## config.mk

```make
export PLATFORM = asap7
export DESIGN_NAME = bp_be_wb_arbiter
export DESIGN_NICKNAME = d
export VERILOG_FILES = /design/src/rtl/bp_be_wb_arbiter.sv
export SDC_FILE = /design/constraint.sdc
export NUM_CORES = 1
export LEC_CHECK = 0
export BUFFER_PORTS_ARGS = -buffer_cell BUFx2_ASAP7_75t_R
export CELL_PAD_IN_SITES_DETAIL_PLACEMENT = 1
export CELL_PAD_IN_SITES_GLOBAL_PLACEMENT = 2
export CORE_ASPECT_RATIO = 0.9
export CORE_MARGIN = 2
export CORE_UTILIZATION = 30
export CORNER = TC
export CTS_CLUSTER_DIAMETER = 25
export CTS_CLUSTER_SIZE = 25
export DETAILED_ROUTE_END_ITERATION = 10
export PLACE_DENSITY = 0.71
export SKIP_LAST_GASP = 1
export SLEW_MARGIN = 20
export SYNTH_ARGS = -nofsm -noshare
export SYNTH_HDL_FRONTEND = slang
export SYNTH_SLANG_ARGS = --single-unit
```

## constraint.sdc

```tcl
# times in ps, capacitances in fF
create_clock -name clk_i -period 1150 [get_ports clk_i]
set_input_delay 57.5 -clock clk_i [delete_from_list [all_inputs] [get_ports clk_i]]
set_output_delay 57.5 -clock clk_i [all_outputs]
set_load 1 [all_outputs]
```

## src/rtl/bp_be_wb_arbiter.sv

```systemverilog
// Writeback arbiter: merges two pipe completions and a queued long-latency
// result stream into at most two registered, collision-free regfile writes.
module bp_be_wb_arbiter #(
    parameter int data_width_p      = 64,
    parameter int reg_addr_width_gp = 5,
    parameter int tag_width_p       = 4,
    parameter int lq_els_p          = 4,
    parameter int zero_x0_p         = 1
) (
    input  logic                           clk_i,
    input  logic                           reset_n_i,
    input  logic                           flush_i,
    input  logic [1:0]                     pipe_v_i,
    input  logic [2*reg_addr_width_gp-1:0] pipe_addr_i,
    input  logic [2*data_width_p-1:0]      pipe_data_i,
    input  logic [2*tag_width_p-1:0]       pipe_tag_i,
    input  logic                           long_v_i,
    output logic                           long_ready_and_o,
    input  logic [reg_addr_width_gp-1:0]   long_addr_i,
    input  logic [data_width_p-1:0]        long_data_i,
    input  logic [tag_width_p-1:0]         long_tag_i,
    output logic [1:0]                     rd_w_v_o,
    output logic [2*reg_addr_width_gp-1:0] rd_addr_o,
    output logic [2*data_width_p-1:0]      rd_data_o,
    output logic [$clog2(lq_els_p+1)-1:0]  lq_count_o
);
    localparam int AW = reg_addr_width_gp;
    localparam int DW = data_width_p;
    localparam int TW = tag_width_p;
    localparam int PW = $clog2(lq_els_p);
    localparam int CW = $clog2(lq_els_p + 1);
    localparam logic ZX = (zero_x0_p != 0);

    // a is younger than b when (a - b) mod 2^TW lies in [1, 2^(TW-1))
    function automatic logic younger(input logic [TW-1:0] a, input logic [TW-1:0] b);
        logic [TW-1:0] d;
        logic [TW-1:0] half;
        d          = a - b;
        half       = '0;
        half[TW-1] = 1'b1;
        return (d != '0) && (d < half);
    endfunction

    logic [AW-1:0] lq_addr_q [lq_els_p];
    logic [DW-1:0] lq_data_q [lq_els_p];
    logic [TW-1:0] lq_tag_q  [lq_els_p];
    logic [PW-1:0] wptr_q, wptr_d, rptr_q, rptr_d;
    logic [CW-1:0] count_q, count_d;

    logic [1:0]          rd_w_v_q;
    logic [2*AW-1:0]     rd_addr_q;
    logic [2*DW-1:0]     rd_data_q;

    logic [AW-1:0] p_addr [2];
    logic [DW-1:0] p_data [2];
    logic [TW-1:0] p_tag  [2];
    logic [1:0]    p_v;

    logic [AW-1:0] h_addr;
    logic [DW-1:0] h_data;
    logic [TW-1:0] h_tag;
    logic          head_ok, head_grant, enq, sel;

    logic [1:0]    iss_v;
    logic [AW-1:0] iss_addr [2];
    logic [DW-1:0] iss_data [2];

    always_comb begin
        for (int unsigned i = 0; i < 2; i++) begin
            p_addr[i] = pipe_addr_i[i*AW +: AW];
            p_data[i] = pipe_data_i[i*DW +: DW];
            p_tag[i]  = pipe_tag_i[i*TW +: TW];
            p_v[i]    = pipe_v_i[i] & ~(ZX & (pipe_addr_i[i*AW +: AW] == '0));
        end
    end

    assign h_addr  = lq_addr_q[rptr_q];
    assign h_data  = lq_data_q[rptr_q];
    assign h_tag   = lq_tag_q[rptr_q];
    // A head that would be granted during a flush is simply never offered.
    assign head_ok = (count_q != '0) & ~flush_i;

    always_comb begin
        iss_v       = '0;
        iss_addr[0] = '0;
        iss_addr[1] = '0;
        iss_data[0] = '0;
        iss_data[1] = '0;
        head_grant  = 1'b0;
        sel         = 1'b0;
        if (p_v == 2'b11) begin
            if (p_addr[0] == p_addr[1]) begin
                sel         = ~younger(p_tag[0], p_tag[1]);
                iss_v       = 2'b01;
                iss_addr[0] = p_addr[sel];
                iss_data[0] = p_data[sel];
            end else begin
                iss_v       = 2'b11;
                iss_addr[0] = p_addr[0];
                iss_data[0] = p_data[0];
                iss_addr[1] = p_addr[1];
                iss_data[1] = p_data[1];
            end
        end else if (p_v != 2'b00) begin
            sel         = p_v[1];
            iss_v       = 2'b01;
            iss_addr[0] = p_addr[sel];
            iss_data[0] = p_data[sel];
            if (head_ok) begin
                head_grant = 1'b1;
                if (h_addr != p_addr[sel]) begin
                    iss_v       = 2'b11;
                    iss_addr[1] = h_addr;
                    iss_data[1] = h_data;
                end else if (younger(h_tag, p_tag[sel])) begin
                    iss_addr[0] = h_addr;
                    iss_data[0] = h_data;
                end
            end
        end else if (head_ok) begin
            head_grant  = 1'b1;
            iss_v       = 2'b01;
            iss_addr[0] = h_addr;
            iss_data[0] = h_data;
        end
    end

    assign long_ready_and_o = (count_q != CW'(lq_els_p));
    assign enq = long_v_i & long_ready_and_o & ~flush_i & ~(ZX & (long_addr_i == '0));

    always_comb begin
        wptr_d  = wptr_q;
        rptr_d  = rptr_q;
        count_d = count_q;
        if (flush_i) begin
            wptr_d  = '0;
            rptr_d  = '0;
            count_d = '0;
        end else begin
            if (enq)        wptr_d = wptr_q + PW'(1);
            if (head_grant) rptr_d = rptr_q + PW'(1);
            count_d = count_q + CW'(enq) - CW'(head_grant);
        end
    end

    always_ff @(posedge clk_i) begin
        if (enq) begin
            lq_addr_q[wptr_q] <= long_addr_i;
            lq_data_q[wptr_q] <= long_data_i;
            lq_tag_q[wptr_q]  <= long_tag_i;
        end
    end

    always_ff @(posedge clk_i or negedge reset_n_i) begin
        if (!reset_n_i) begin
            wptr_q    <= '0;
            rptr_q    <= '0;
            count_q   <= '0;
            rd_w_v_q  <= '0;
            rd_addr_q <= '0;
            rd_data_q <= '0;
        end else begin
            wptr_q   <= wptr_d;
            rptr_q   <= rptr_d;
            count_q  <= count_d;
            rd_w_v_q <= iss_v;
            for (int unsigned i = 0; i < 2; i++) begin
                if (iss_v[i]) begin
                    rd_addr_q[i*AW +: AW] <= iss_addr[i];
                    rd_data_q[i*DW +: DW] <= iss_data[i];
                end
            end
        end
    end

    assign rd_w_v_o   = rd_w_v_q;
    assign rd_addr_o  = rd_addr_q;
    assign rd_data_o  = rd_data_q;
    assign lq_count_o = count_q;

endmodule

```

== Word level (Yosys, flattened, before mapping) ==
Memories as Yosys holds them, arrays and structs flattened.
Cells that the tools add are included.

* $add $sub $neg: 6
* Multipliers: 0
* Div/mod/pow operators: 0
* Magnitude comparators: 4
* Equal/unequal tests: 4
* Shift-type cells: 0
* Muxes and demuxes: 50
* Bitwise gates (word level): 13
* Reduce and logical (&&, ||, !) cells: 11

{| class="wikitable"
|+ Operators with widths
! operator !! count
|-
| $mux W64 || 14
|-
| $mux W128 || 2
|-
| $mux W5 || 14
|-
| $mux W10 || 2
|-
| $mux W2 || 9
|-
| $logic_not A5 Y1 || 3
|-
| $mux W4 || 3
|-
| $lt A4 B4 Y1 const B || 2
|-
| $reduce_bool A4 Y1 || 2
|-
| $sub A4 B4 Y4 || 2
|-
| $and A1 B1 Y1 || 6
|-
| $reduce_bool A2 Y1 || 3
|-
| $eq A5 B5 Y1 || 1
|-
| $mux W1 || 5
|-
| $ne A5 B5 Y1 || 1
|-
| $not A1 Y1 || 5
|-
| $add A2 B1 Y2 const B || 2
|-
| $ge A2 B2 Y1 const B || 2
|-
| $not A1 Y2 || 2
|-
| $add A3 B1 Y3 || 1
|-
| $mux W3 || 1
|-
| $ne A3 B3 Y1 const B || 1
|-
| $reduce_bool A3 Y1 || 1
|-
| $sub A3 B1 Y3 || 1
|-
| other kinds (2) || 3
|}

* Bits in registers: 147
* Bits in latches: 0
* Memory bits (writable): 292
* Memory bits (read-only): 0
* Bits of input ports: 225
* Output and inout port bits: 144
* Logic and storage cells: 99
* Memories: 3

{| class="wikitable"
|+ Memory list
! memory !! depth !! bits a word !! rd ports !! clocked after memory_dff !! write ports !! RTL line !! source
|-
| lq_data_q || 4 || 64 || 1 || 0 || 1 || 45 || <nowiki>logic [DW-1:0] lq_data_q [lq_els_p];</nowiki>
|-
| lq_addr_q || 4 || 5 || 1 || 0 || 1 || 44 || <nowiki>logic [AW-1:0] lq_addr_q [lq_els_p];</nowiki>
|-
| lq_tag_q || 4 || 4 || 1 || 0 || 1 || 46 || <nowiki>logic [TW-1:0] lq_tag_q [lq_els_p];</nowiki>
|}

== Longest topological paths before layout ==
Gate-level depths: netlist of the first run.

* Word-level depth: 15
* Mapped depth: 13
* Gate-level depth less buffers: 11

== Worst setup path after synthesis of the first run ==
No wires, ideal clock.

* Path kind: input port to flip-flop
* Start point: in pipe_addr_i[9]
* End point: reg rd_data_q[57], in the netlist rd_data_o[57]
* Library setup time: 18.8 ps
* Arrival time: 419.8 ps
* Required time: 1131.2 ps
* Path slack: 711.4 ps
* Stages on the path: 11
* Buffers on the path: 3
* Path through: OR5x1 > BUFx6f > AO21x1 > OA211x2 > OR4x1 > OR5x1 > AO211x2 > BUFx3 > BUFx2 > OAI21x1 > OA21x2

* Word-level cells in the longest chain between the ends: 15
* Elaborated cells on any way between the ends: 29
* Classes of those cells: 1 x add/sub; 1 x order compare; 3 x eq/ne; 17 x mux; 3 x bitwise; 4 x reduce/logical

{| class="wikitable"
|+ Ends and longest elaborated chain
! element !! RTL line !! source
|-
| from (decl) || 14 || <nowiki>input logic [2*reg_addr_width_gp-1:0] pipe_addr_i,</nowiki>
|-
| $logic_not A5 Y1 || 73 || <nowiki>p_v[i] = pipe_v_i[i] & ~(ZX & (pipe_addr_i[i*AW +: AW] == '0));</nowiki>
|-
| $not A1 Y1 || 73 ||
|-
| $and A1 B1 Y1 || 73 ||
|-
| $not A1 Y2 (not written as such) || 108, 111, 115 ||
|-
| $mux W4 (not written as such) (3 in a row) || 115 || <nowiki>end else if (younger(h_tag, p_tag[sel])) begin</nowiki>
|-
| $sub A4 B4 Y4 || 38 || <nowiki>d = a - b;</nowiki>
|-
| $lt A4 B4 Y1 or $reduce_bool A4 Y1 (tied branches) || 41 || <nowiki>return (d != '0) && (d < half);</nowiki>
|-
| $logic_and A1 B1 Y1 || 41 ||
|-
| $mux W64 || 115 ||
|-
| $mux W64 || 111 || <nowiki>if (h_addr != p_addr[sel]) begin</nowiki>
|-
| $mux W128 || 109 || <nowiki>if (head_ok) begin</nowiki>
|-
| $mux W64 || 104 || <nowiki>end else if (p_v != 2'b00) begin</nowiki>
|-
| $mux W128 || 91 || <nowiki>if (p_v == 2'b11) begin</nowiki>
|-
| to (signal, indexed assignment) || 170 || <nowiki>rd_data_q[i*DW +: DW] <= iss_data[i];</nowiki>
|-
| to (decl) || 52 || <nowiki>logic [2*DW-1:0] rd_data_q;</nowiki>
|}

Several ways; a longest one is shown, not always the timed one. The select of a mux whose other input is x is not followed.
A chain may end at the register's enable or synchronous reset.

== Worst setup path in the final report of the first run ==
* Start point: reg rptr_q[1]
* End point: reg rd_addr_q[6], in the netlist rd_addr_o[6]

* Word-level cells in the longest chain between the ends: 6
* Elaborated cells on any way between the ends: 10
* Classes of those cells: 1 x eq/ne; 8 x mux; 1 x memory

{| class="wikitable"
|+ Ends and longest elaborated chain
! element !! RTL line !! source
|-
| from (decl) || 47 || <nowiki>logic [PW-1:0] wptr_q, wptr_d, rptr_q, rptr_d;</nowiki>
|-
| from (signal assigned) || 164 || <nowiki>rptr_q <= rptr_d;</nowiki>
|-
| $mem_v2 Z4 W5 * || - ||
|-
| $ne A5 B5 Y1 || 111 ||
|-
| $mux W5 or $mux W2 (tied branches) || 111 ||
|-
| $mux W10 or $mux W2 (tied branches) || 109 ||
|-
| $mux W5 or $mux W2 (tied branches) || 104 ||
|-
| $mux W10 or $mux W2 (tied branches) || 91 ||
|-
| to (signal, indexed assignment) || 169 || <nowiki>rd_addr_q[i*AW +: AW] <= iss_addr[i];</nowiki>
|-
| to (decl) || 51 || <nowiki>logic [2*AW-1:0] rd_addr_q;</nowiki>
|}

Mark *: on every way between the ends. The rest lies on a longest branch, timed or not.

==> results of run 1 <==
==> cells in the final DEF, fill, tap and decap left out, types with 117 or more instances in the layout <==
master	instances
INVx1	394
AO32x1	136
DFFASRHQNx1	147
NAND2x1	247
NOR2x1	332
AO21x1	469
BUFx2	588
DFFHQNx1	292
OA211x2	117
TIEHIx1	147
OA21x2	195
==> cells in the mapped netlist (2+ instances only) <==
cell type / count / area, um2
INVx1: 396 / 17.3
NOR2x1: 332 / 29.0
BUFx2: 220 / 16.0
OAI21x1: 98 / 11.4
AOI211x1: 8 / 1.40
XOR2x2: 9 / 1.44
BUFx3: 7 / 0.612
AND3x1: 75 / 6.56
AND2x2: 15 / 1.31
NAND2x1: 247 / 21.6
AO221x1: 3 / 0.437
AO211x2: 5 / 1.17
FAx1: 2 / 0.408
DFFASRHQNx1: 147 / 55.7
OA211x2: 117 / 13.6
AND4x1: 2 / 0.204
XNOR2x2: 9 / 1.44
OR5x1: 5 / 0.583
AOI21x1: 7 / 0.816
OR3x1: 10 / 0.875
BUFx6f: 3 / 0.437
OR4x1: 7 / 0.714
AO32x1: 136 / 15.9
AO21x1: 470 / 41.1
OA21x2: 195 / 19.9
DFFHQNx1: 292 / 85.1
OR2x2: 40 / 3.50
==> power by group through the flow <==
| stage | Sequential (uW) | Combinational (uW) | Clock [uW] |
|---|---|---|---|
| 6_report | 853 | 997 | 283 |
| 5_1_grt | 863 | 1050 | 302 |
| 4_1_cts | 855 | 996 | 290 |
| 3_5_place_dp | 871 | 980 | 0 |
| 3_3_place_gp | 871 | 977 | 0 |
| 2_1_floorplan | 853 | 758 | 0 |
==> logic make-up after synthesis <==
family                   Yosys count  share of synthesized area
AND/OR/NAND/NOR                  734                      0.184
buffers and inverters            627                     0.0986
adder cells (fa/ha/maj)            3                    0.00154
AO/OA/AOI/OAI                   1044                      0.305
XOR/XNOR                          18                    0.00825
other                              1                   0.000125
flip-flops                       439                      0.402
==> area by class of cell <==
cell class                      count  area, um2  area share
Timing Repair Buffer              621       48.9       0.121
Tap cell                          298       8.69      0.0215
Tie cell                          147       6.43      0.0159
Clock inverter                      2      0.467     0.00115
Inverter                          396       17.4      0.0429
Multi-Input combinational cell   1799        175       0.432
Clock buffer                       31       7.03      0.0174
Sequential cell                   439        141       0.348
==> stage by stage <==
step / setup slack [ps] / cells / total power, uW / area, um2
global route: 315 / 3733 / 2220 / 404
detailed placement: 346 / 3480 / 1850 / 378
finish: 342 / 3733 / 2130 / 404
CTS: 346 / 3717 / 2140 / 401
floorplan: 711 / 3012 / 1610 / 356
global placement: 354 / 3480 / 1850 / 378
==> worst max-delay path: stages (launching register included) <==
cell and delay (ps):
DFFASRHQNx1 137, INVx2 99, OA211x2 81, OA211x2 33
OR4x1 43, OR3x1 38, OA211x2 86, AOI21x1 92
BUFx3 86, AO21x1 40
==> state kept, by name, indices dropped and copies added, names as in the netlist <==
signal and flops:
lq_tag_q 16, rd_w_v_o 2, rd_addr_o 10, rd_data_o 128, wptr_q 2, lq_count_o 3, rptr_q 2, lq_addr_q 20
lq_data_q 256
==> what timing repair did <==
item,4_1_cts,5_1_grt
hold buffers,204,7
hold endpoints to repair,395,9
endpoints found under the setup margin,0,0
==> how the worst max path moves through the flow <==
stage / startpoint / to / slack, ps / cells past startpoint
finish: rptr_q[1]$_DFFE_PN0P_ / rd_addr_o[6]$_DFFE_PN0P_ / 342 / 9
floorplan: pipe_addr_i[9] / rd_data_o[57]$_DFFE_PN0P_ / 711 / 11
global placement: rptr_q[1]$_DFFE_PN0P_ / rd_data_o[66]$_DFFE_PN0P_ / 354 / 9
global route: rptr_q[1]$_DFFE_PN0P_ / rd_addr_o[6]$_DFFE_PN0P_ / 315 / 9
detailed placement: rptr_q[1]$_DFFE_PN0P_ / rd_data_o[66]$_DFFE_PN0P_ / 346 / 9
CTS: rptr_q[1]$_DFFE_PN0P_ / rd_addr_o[9]$_DFFE_PN0P_ / 346 / 9
==> layer usage <==
layer / vias up / track usage / wire length [um] / share of wire
M5: 4 / 0.0315 / 710 / 0.062
M2: 15571 / 0.205 / 4640 / 0.41
M4: 379 / 0.0251 / 855 / 0.075
M7: - / 0 / 0 / 0
M3: 1278 / 0.175 / 5150 / 0.45
M6: 0 / 0 / 3 / 0.00026
M1: 10527 / - / - / -
==> run summary, run 1 <==
status: finished clean
prevailing post-synth register cell: DFFHQNx1
drt drc: 0
Die Width: 40.0 um
vias in the first global route: 24862
sequential area share after synthesis: 0.402
Syn Inst Count: 2866
worst rel slew slack: 0.183
share of post-route cells with drive strength above 1: 0.306
FF-to-FF setup slack: 342 ps
Detailed Route WL: 11400 um
Post-DRT Antenna Nets: 0
Mean Syn Cell Area: 0.122 um2
Post-Syn Area: 350 um2
PwrDens: 5270 mW/mm2
synth unique cells: 36
Fin Setup TNS: 0 ps
post-DR vias/cell: 7.44
global route overflow: 0
die area: 0.00146 mm2
Crit path required time: 1223 ps
clock-pin slew on the worst setup and hold paths: 21 ps
TritonRoute pass-1 iters: 4
Top Ports: 369
sequential power share: 0.400
synthesized flop and latch total: 439
Setup Buffers After CTS: 0
worst IR drop on VDD: 2.46 mV
actual slew at the worst max-slew pin: 261 ps
WHS Path Cells: 3
Clock Latency Late Sink: 101 ps
RSZ-0062 raised after global routing: no
YS warnings: 1
CTS resizes: 0
Area growth, synth to finish: 15.5%
GPL Wtd Cong: 0.579
R2R cell count: 9
pin count of the biggest net entering global routing: 125
Port Buf Inserts: 368
switching power: 808 uW
Iter 0 DRT Violations: 686
TritonCTS clock tree: done
max-cap viol count: 0
Worst Path Max Fanout: 54
routed vias: 27759
crit path time final: 808 ps
Max Freq: 1240 MHz
Max Slew Vio Count: 0
Final Hold Viols: 0
switching part of the total power: 0.379
Core Util, Final: 0.351
Initial Util: 0.303
core box area: 0.00115 mm2
Critical R2R Launch: rptr_q[1]$_DFFE_PN0P_
filler cell count: 7011
Final HPWL DP: 7830 um
total track usage: 0.0893
WHS: 7.08 ps
Critical Path End Type: flip-flop
wire per inst: 3.04 um
reg2reg end: rd_addr_o[6]$_DFFE_PN0P_
CTS Sinks: 439
crit path DAT: 881 ps
Row Count: 119
fraction of registers with async set/reset: 0.335
clk_skew: 11.7 ps
hold endpoint: lq_data_q[1][59]$_DFFE_PP_
hold wc startpoint: long_data_i[59]
first-pass GRT wire length: 16100 um
Max H-tree Level: 1
Static Leak: 0.312 uW
maximum clock path buffer count: 3
Comb pwr share: 0.467
CP Launch Type: flip-flop
clock power share: 0.133
min-delay worst type: input pin to flip-flop
kind of critical path: flip-flop to flip-flop
fin nets: 3652
Final setup viols: 0
die height: 36.4 um
n_diodes: 0
clock root cell: BUFx8
Int Pwr: 1320 uW
period utilization: 0.703
total CTS buffers: 21
Note: power is estimated with default switching activity, not from simulation.
==> run 2: changes to the inputs <==
--- a/config.mk
+++ b/config.mk
@@ -15,7 +15,7 @@
 export CTS_CLUSTER_DIAMETER = 25
 export CTS_CLUSTER_SIZE = 25
 export DETAILED_ROUTE_END_ITERATION = 10
-export PLACE_DENSITY = 0.71
+export PLACE_DENSITY = 0.74
 export SKIP_LAST_GASP = 1
 export SLEW_MARGIN = 20
 export SYNTH_ARGS = -nofsm -noshare
==> constraint.sdc (replaced) <==
# times in ps, capacitances in fF
create_clock -name clk_i -period 690 [get_ports clk_i]
set_input_delay 34.5 -clock clk_i [delete_from_list [all_inputs] [get_ports clk_i]]
set_output_delay 34.5 -clock clk_i [all_outputs]
set_load 1 [all_outputs]
==> run 2 against run 1 <==
  * First-iteration DRC count is 12% higher
  * Register-to-register slack got worse by 210 ps
  * Final area increased by 5.6%
  * Wire length rose by 1.9%
  * Via count is 5.8% higher
  * Global-route usage increased by 0.21 points
==> run summary, run 2 (synthesis results as in run 1) <==
status: finished clean
Final setup viols: 0 (unchanged)
maximum clock path buffer count: 3 (unchanged)
Final HPWL DP: 7890 um (+0.75%)
die area: 0.00146 mm2 (unchanged)
routed vias: 29356 (+5.8%)
actual slew at the worst max-slew pin: 261 ps (-0.846 ps)
worst IR drop on VDD: 2.65 mV (+7.7%)
commonest non-fill, non-tap cell in the layout: BUFx2
Die Width: 40.0 um (unchanged)
Post-DRT Antenna Nets: 0 (unchanged)
most flop-heavy register: lq_data_q
min-delay worst type: input pin to flip-flop
Max H-tree Level: 1 (unchanged)
kind of critical path: flip-flop to flip-flop
Fin Setup TNS: 0 ps (unchanged)
WHS Path Cells: 4 (+1)
Static Leak: 0.337 uW (+8.0%)
core box area: 0.00115 mm2 (unchanged)
Max Freq: 1780 MHz (+44%)
global route overflow: 0 (unchanged)
Critical R2R Launch: rptr_q[0]$_DFFE_PN0P_
RSZ-0062 raised after global routing: no
Largest register FFs: 256 (unchanged)
first-pass GRT wire length: 16600 um (+3.1%)
share of post-route cells with drive strength above 1: 0.362 (+0.0557)
n_diodes: 0 (unchanged)
Clock Latency Late Sink: 98 ps (-2 ps)
Final Hold Viols: 0 (unchanged)
Iter 0 DRT Violations: 768 (+12%)
period utilization: 0.816 (+0.113)
clk_skew: 13.5 ps (+1.81 ps)
clock root cell: BUFx8
worst rel slew slack: 0.186 (+0.00264)
Port Buf Inserts: 368 (unchanged)
register area: 141 um2 (unchanged)
cts-stage hold buffer count: 495 (+140%)
crit path DAT: 634 ps (-247 ps)
GPL Wtd Cong: 0.584 (+0.83%)
most frequent cells in the layout: BUFx2, AO21x1, INVx1, NOR2x1, DFFHQNx1
vias in the first global route: 26626 (+7.1%)
PwrDens: 8500 mW/mm2 (+61%)
Detailed Route WL: 11600 um (+1.9%)
CP Launch Type: flip-flop
area of the multi-input gates: 175 um2 (unchanged)
post-DR vias/cell: 7.28 (-2.1%)
FF-to-FF setup slack: 127 ps (-215 ps)
Worst Path Max Fanout: 149 (+180%)
Crit path required time: 762 ps (-461 ps)
Max Slew Vio Count: 0 (unchanged)
hold wc startpoint: long_data_i[50]
pin count of the biggest net entering global routing: 150 (+20%)
drt drc: 0 (unchanged)
TritonRoute pass-1 iters: 4 (unchanged)
Area growth, synth to finish: 22.0%
Critical Path End Type: flip-flop
reg2reg end: rd_data_o[101]$_DFFE_PN0P_
Setup Buffers After CTS: 0 (unchanged)
die height: 36.4 um (unchanged)
WHS: 5.54 ps (-1.54 ps)
total power: 3630 uW (+70%)
total track usage: 0.0914 (+0.00213)
filler cell count: 7251 (+3.4%)
TritonCTS clock tree: done
clock-pin slew on the worst setup and hold paths: 20 ps (about the same)
R2R cell count: 9 (unchanged)
fin nets: 3952 (+8.2%)
Initial Util: 0.303 (unchanged)
hold endpoint: lq_data_q[1][50]$_DFFE_PP_
wire per inst: 2.87 um (-5.6%)
Top Ports: 369 (unchanged)
Row Count: 119 (unchanged)
max-cap viol count: 0 (unchanged)
CTS Sinks: 439 (unchanged)
crit path time final: 563 ps (-245 ps)
total CTS buffers: 21 (unchanged)
[run 2: layer usage]
layer,GRT usage,vias to the layer above,part of all wire,wire length (um)
M6,0,0,0.00026,3
M2,0.210,16256,0.40,4610
M7,0,-,0,0
M1,-,11127,-,-
M3,0.182,1569,0.46,5340
M5,0.0316,4,0.060,695
M4,0.0222,400,0.081,938
[run 2: power breakdown]
part | switching, uW | internal, uW
Sequential | 191 | 1230
Clock | 259 | 211
Combinational | 908 | 835
Total | 1360 | 2270
[run 2: metrics by stage]
step / std cells / area, um2 / worst slack [ps] / util
detailed placement: 3489 / 380 / 145 / 0.329
floorplan: 3012 / 356 / 253 / -
global route: 4033 / 427 / 117 / 0.370
global placement: 3489 / 380 / 155 / 0.329
CTS: 4017 / 423 / 137 / 0.367
finish: 4033 / 427 / 127 / 0.370
[run 2: area by class of cell]
class,count,area share
multi-input combinational,1799,0.409
clock buffer,32,0.0166
timing repair buffer,921,0.168
tap,298,0.0203
sequential,439,0.330
inverter,396,0.0406
clock inverter,1,0.000751
tie,147,0.0151
[run 2: worst max path at each step]
stage,from,endpoint,slack [ps],cells past startpoint
6_report,rptr_q[0]$_DFFE_PN0P_,rd_data_o[101]$_DFFE_PN0P_,127,9
5_1_grt,rptr_q[0]$_DFFE_PN0P_,rd_data_o[101]$_DFFE_PN0P_,117,10
4_1_cts,rptr_q[0]$_DFFE_PN0P_,rd_data_o[106]$_DFFE_PN0P_,137,10
3_5_place_dp,rptr_q[0]$_DFFE_PN0P_,rd_data_o[106]$_DFFE_PN0P_,145,10
3_3_place_gp,pipe_addr_i[9],rd_data_o[103]$_DFFE_PN0P_,155,10
2_1_floorplan,rptr_q[0]$_DFFE_PN0P_,rd_data_o[57]$_DFFE_PN0P_,253,13
[run 2: critical path, stage by stage (launching register included)]
cell	delay (ps)
DFFASRHQNx1	62
BUFx10	45
OA211x2	68
OA211x2	34
OR4x1	38
OR3x1	38
OA211x2	70
AOI21x1	32
BUFx6f	40
AO21x1	38
==> run 3: changes to the inputs <==
--- a/config.mk
+++ b/config.mk
@@ -15,7 +15,7 @@
 export CTS_CLUSTER_DIAMETER = 25
 export CTS_CLUSTER_SIZE = 25
 export DETAILED_ROUTE_END_ITERATION = 10
-export PLACE_DENSITY = 0.74
+export PLACE_DENSITY = 0.71
 export SKIP_LAST_GASP = 1
 export SLEW_MARGIN = 20
 export SYNTH_ARGS = -nofsm -noshare
==> constraint.sdc (replaced) <==
# times in ps, capacitances in fF
create_clock -name clk_i -period 520 [get_ports clk_i]
set_input_delay 26 -clock clk_i [delete_from_list [all_inputs] [get_ports clk_i]]
set_output_delay 26 -clock clk_i [all_outputs]
set_load 1 [all_outputs]
==> run 3 against run 2 <==
  * Clock skew is 4.1 ps lower
  * Worst setup slack worse by 120 ps
  * Cell count grew 3.7%
  * Critical path depth is the same
  * Utilization up 0.92 points
  * Largest power group unchanged
  * Sequential share of layout area down 0.80 points
  * Worst hold slack improved by 0.92 ps
==> run summary, run 3 (synthesis results as in run 1) <==
status: finished clean
worst IR drop on VDD: 3.39 mV (+28%)
drt drc: 0 (unchanged)
routed vias: 30029 (+2.3%)
wire per inst: 2.85 um (-0.72%)
Max Freq: 1940 MHz (+9.2%)
crit path time final: 515 ps (-47.5 ps)
WHS Path Cells: 5 (+1)
die area: 0.00146 mm2 (unchanged)
post-DR vias/cell: 7.18 (-1.4%)
clk_skew: 9.42 ps (-4.05 ps)
Critical Path End Type: flip-flop
die height: 36.4 um (unchanged)
Die Width: 40.0 um (unchanged)
CTS Sinks: 439 (unchanged)
worst rel slew slack: 0.186 (+0.000783)
commonest non-fill, non-tap cell in the layout: BUFx2
Area growth, synth to finish: 25.1%
Iter 0 DRT Violations: 609 (-21%)
RSZ-0062 raised after global routing: no
total track usage: 0.0945 (+0.00307)
Post-DRT Antenna Nets: 0 (unchanged)
maximum clock path buffer count: 3 (unchanged)
clock-pin slew on the worst setup and hold paths: 22 ps (+2 ps)
hold wc startpoint: long_data_i[34]
Top Ports: 369 (unchanged)
most flop-heavy register: lq_data_q
Port Buf Inserts: 368 (unchanged)
Max H-tree Level: 1 (unchanged)
R2R cell count: 9 (unchanged)
kind of critical path: flip-flop to flip-flop
Crit path required time: 590 ps (-172 ps)
core box area: 0.00115 mm2 (unchanged)
pin count of the biggest net entering global routing: 160 (+6.7%)
clock root cell: BUFx8
Critical R2R Launch: rptr_q[1]$_DFFE_PN0P_
fin nets: 4103 (+3.8%)
global route overflow: 0 (unchanged)
CP Launch Type: flip-flop
period utilization: 0.991 (+0.175)
M3 wire length: 5710 um (+7.0%)
crit path DAT: 585 ps (-49 ps)
actual slew at the worst max-slew pin: 260 ps (-0.251 ps)
Max Slew Vio Count: 0 (unchanged)
hold endpoint: lq_data_q[2][34]$_DFFE_PP_
Final setup viols: 0 (unchanged)
wire length on M2: 4790 um (+3.9%)
Detailed Route WL: 11900 um (+2.9%)
most frequent cells in the layout: BUFx2, AO21x1, INVx1, NOR2x1, DFFHQNx1
Clock Latency Late Sink: 95 ps (-4 ps)
Initial Util: 0.303 (unchanged)
min-delay worst type: input pin to flip-flop
total CTS buffers: 21 (unchanged)
Critical path origin: rptr_q[1]$_DFFE_PN0P_
FF-to-FF setup slack: 5 ps (-122 ps)
routed wl M4: 847 um (-9.7%)
reg2reg end: rd_data_o[79]$_DFFE_PN0P_
GPL Wtd Cong: 0.568 (-2.7%)
TritonRoute pass-1 iters: 4 (unchanged)
share of post-route cells with drive strength above 1: 0.386 (+0.0245)
n_diodes: 0 (unchanged)
Largest register FFs: 256 (unchanged)
PwrDens: 11100 mW/mm2 (+31%)
Final HPWL DP: 8120 um (+3.0%)
vias in the first global route: 27394 (+2.9%)
Core Util, Final: 0.379 (+0.00920)
max-cap viol count: 0 (unchanged)
Final Hold Viols: 0 (unchanged)
first-pass GRT wire length: 17200 um (+3.3%)
Worst Path Max Fanout: 46 (-69%)
Static Leak: 0.348 uW (+3.2%)
Fin Setup TNS: 0 ps (unchanged)
TritonCTS clock tree: done
Row Count: 119 (unchanged)
run 3: cell types whose count changed in the layout (fill, tap and decap cells not counted), moves of 2 or more:
cell     delta
BUFx2     +138
BUFx6f     +12
BUFx3       +4
BUFx16f     -3
INVx2       -2
INVx3       +2
run 3: how the worst max path moves through the flow:
stage | end | cells after the start
global placement | rd_data_o[33]$_DFFE_PN0P_ | 9
CTS | rd_data_o[27]$_DFFE_PN0P_ | 10
finish | rd_data_o[79]$_DFFE_PN0P_ | 9
global route | rd_data_o[27]$_DFFE_PN0P_ | 10
floorplan | rd_data_o[57]$_DFFE_PN0P_ | 13
detailed placement | rd_data_o[45]$_DFFE_PN0P_ | 9
run 3: report_power, final:
| group | switching [uW] | internal, uW |
|---|---|---|
| Sequential | 250 | 1630 |
| Combinational | 1250 | 1130 |
| Clock | 345 | 277 |
run 3: metrics by stage:
| stage | instance area [um2] | power [uW] | cells | hold WS, ps | worst slack (ps) |
|---|---|---|---|---|---|
| 2_1_floorplan | 356 | 3560 | 3012 | 4.84 | 83.2 |
| 4_1_cts | 436 | 4880 | 4175 | 0.0285 | 20.0 |
| 6_report | 438 | 4880 | 4182 | 6.46 | 4.82 |
| 5_1_grt | 438 | 5060 | 4182 | 0.638 | 1.97 |
| 3_3_place_gp | 382 | 4110 | 3505 | 51.0 | 45.4 |
| 3_5_place_dp | 382 | 4120 | 3505 | 50.4 | 39.0 |
run 3: worst max-delay path, cell delays in order (launching register included):
cell and delay [ps]:
DFFASRHQNx1 87, INVx3 38, OA211x2 56, OA211x2 33, OR4x1 42, OR3x1 37
OA211x2 47, AOI21x1 21, BUFx6f 31, AO21x1 40
run 3: layer usage:
layer	GRT usage	vias to the layer above	part of all wire
M4	0.0184	367	0.071
M2	0.219	16762	0.40
M1	-	11427	-
M7	0	-	0
M3	0.196	1465	0.48
M5	0.0251	6	0.048
M6	0.000165	2	0.00017
run 3: area by class of cell:
cell class / count / area [um2]
Clock buffer: 30 / 6.95
Clock inverter: 1 / 0.321
Fill cell: 7458 / 716
Inverter: 396 / 17.4
Multi-Input combinational cell: 1799 / 175
Sequential cell: 439 / 141
Tap cell: 298 / 8.69
Tie cell: 147 / 6.43
Timing Repair Buffer: 1072 / 82.5
run 3: what timing repair did:
action                                  in CTS  in global routing
endpoints found under the hold margin      482                  1
setup buffers                                0                  0
resized for setup                            0                  2
endpoints found under the setup margin       0                 24
hold buffers                               639                  3
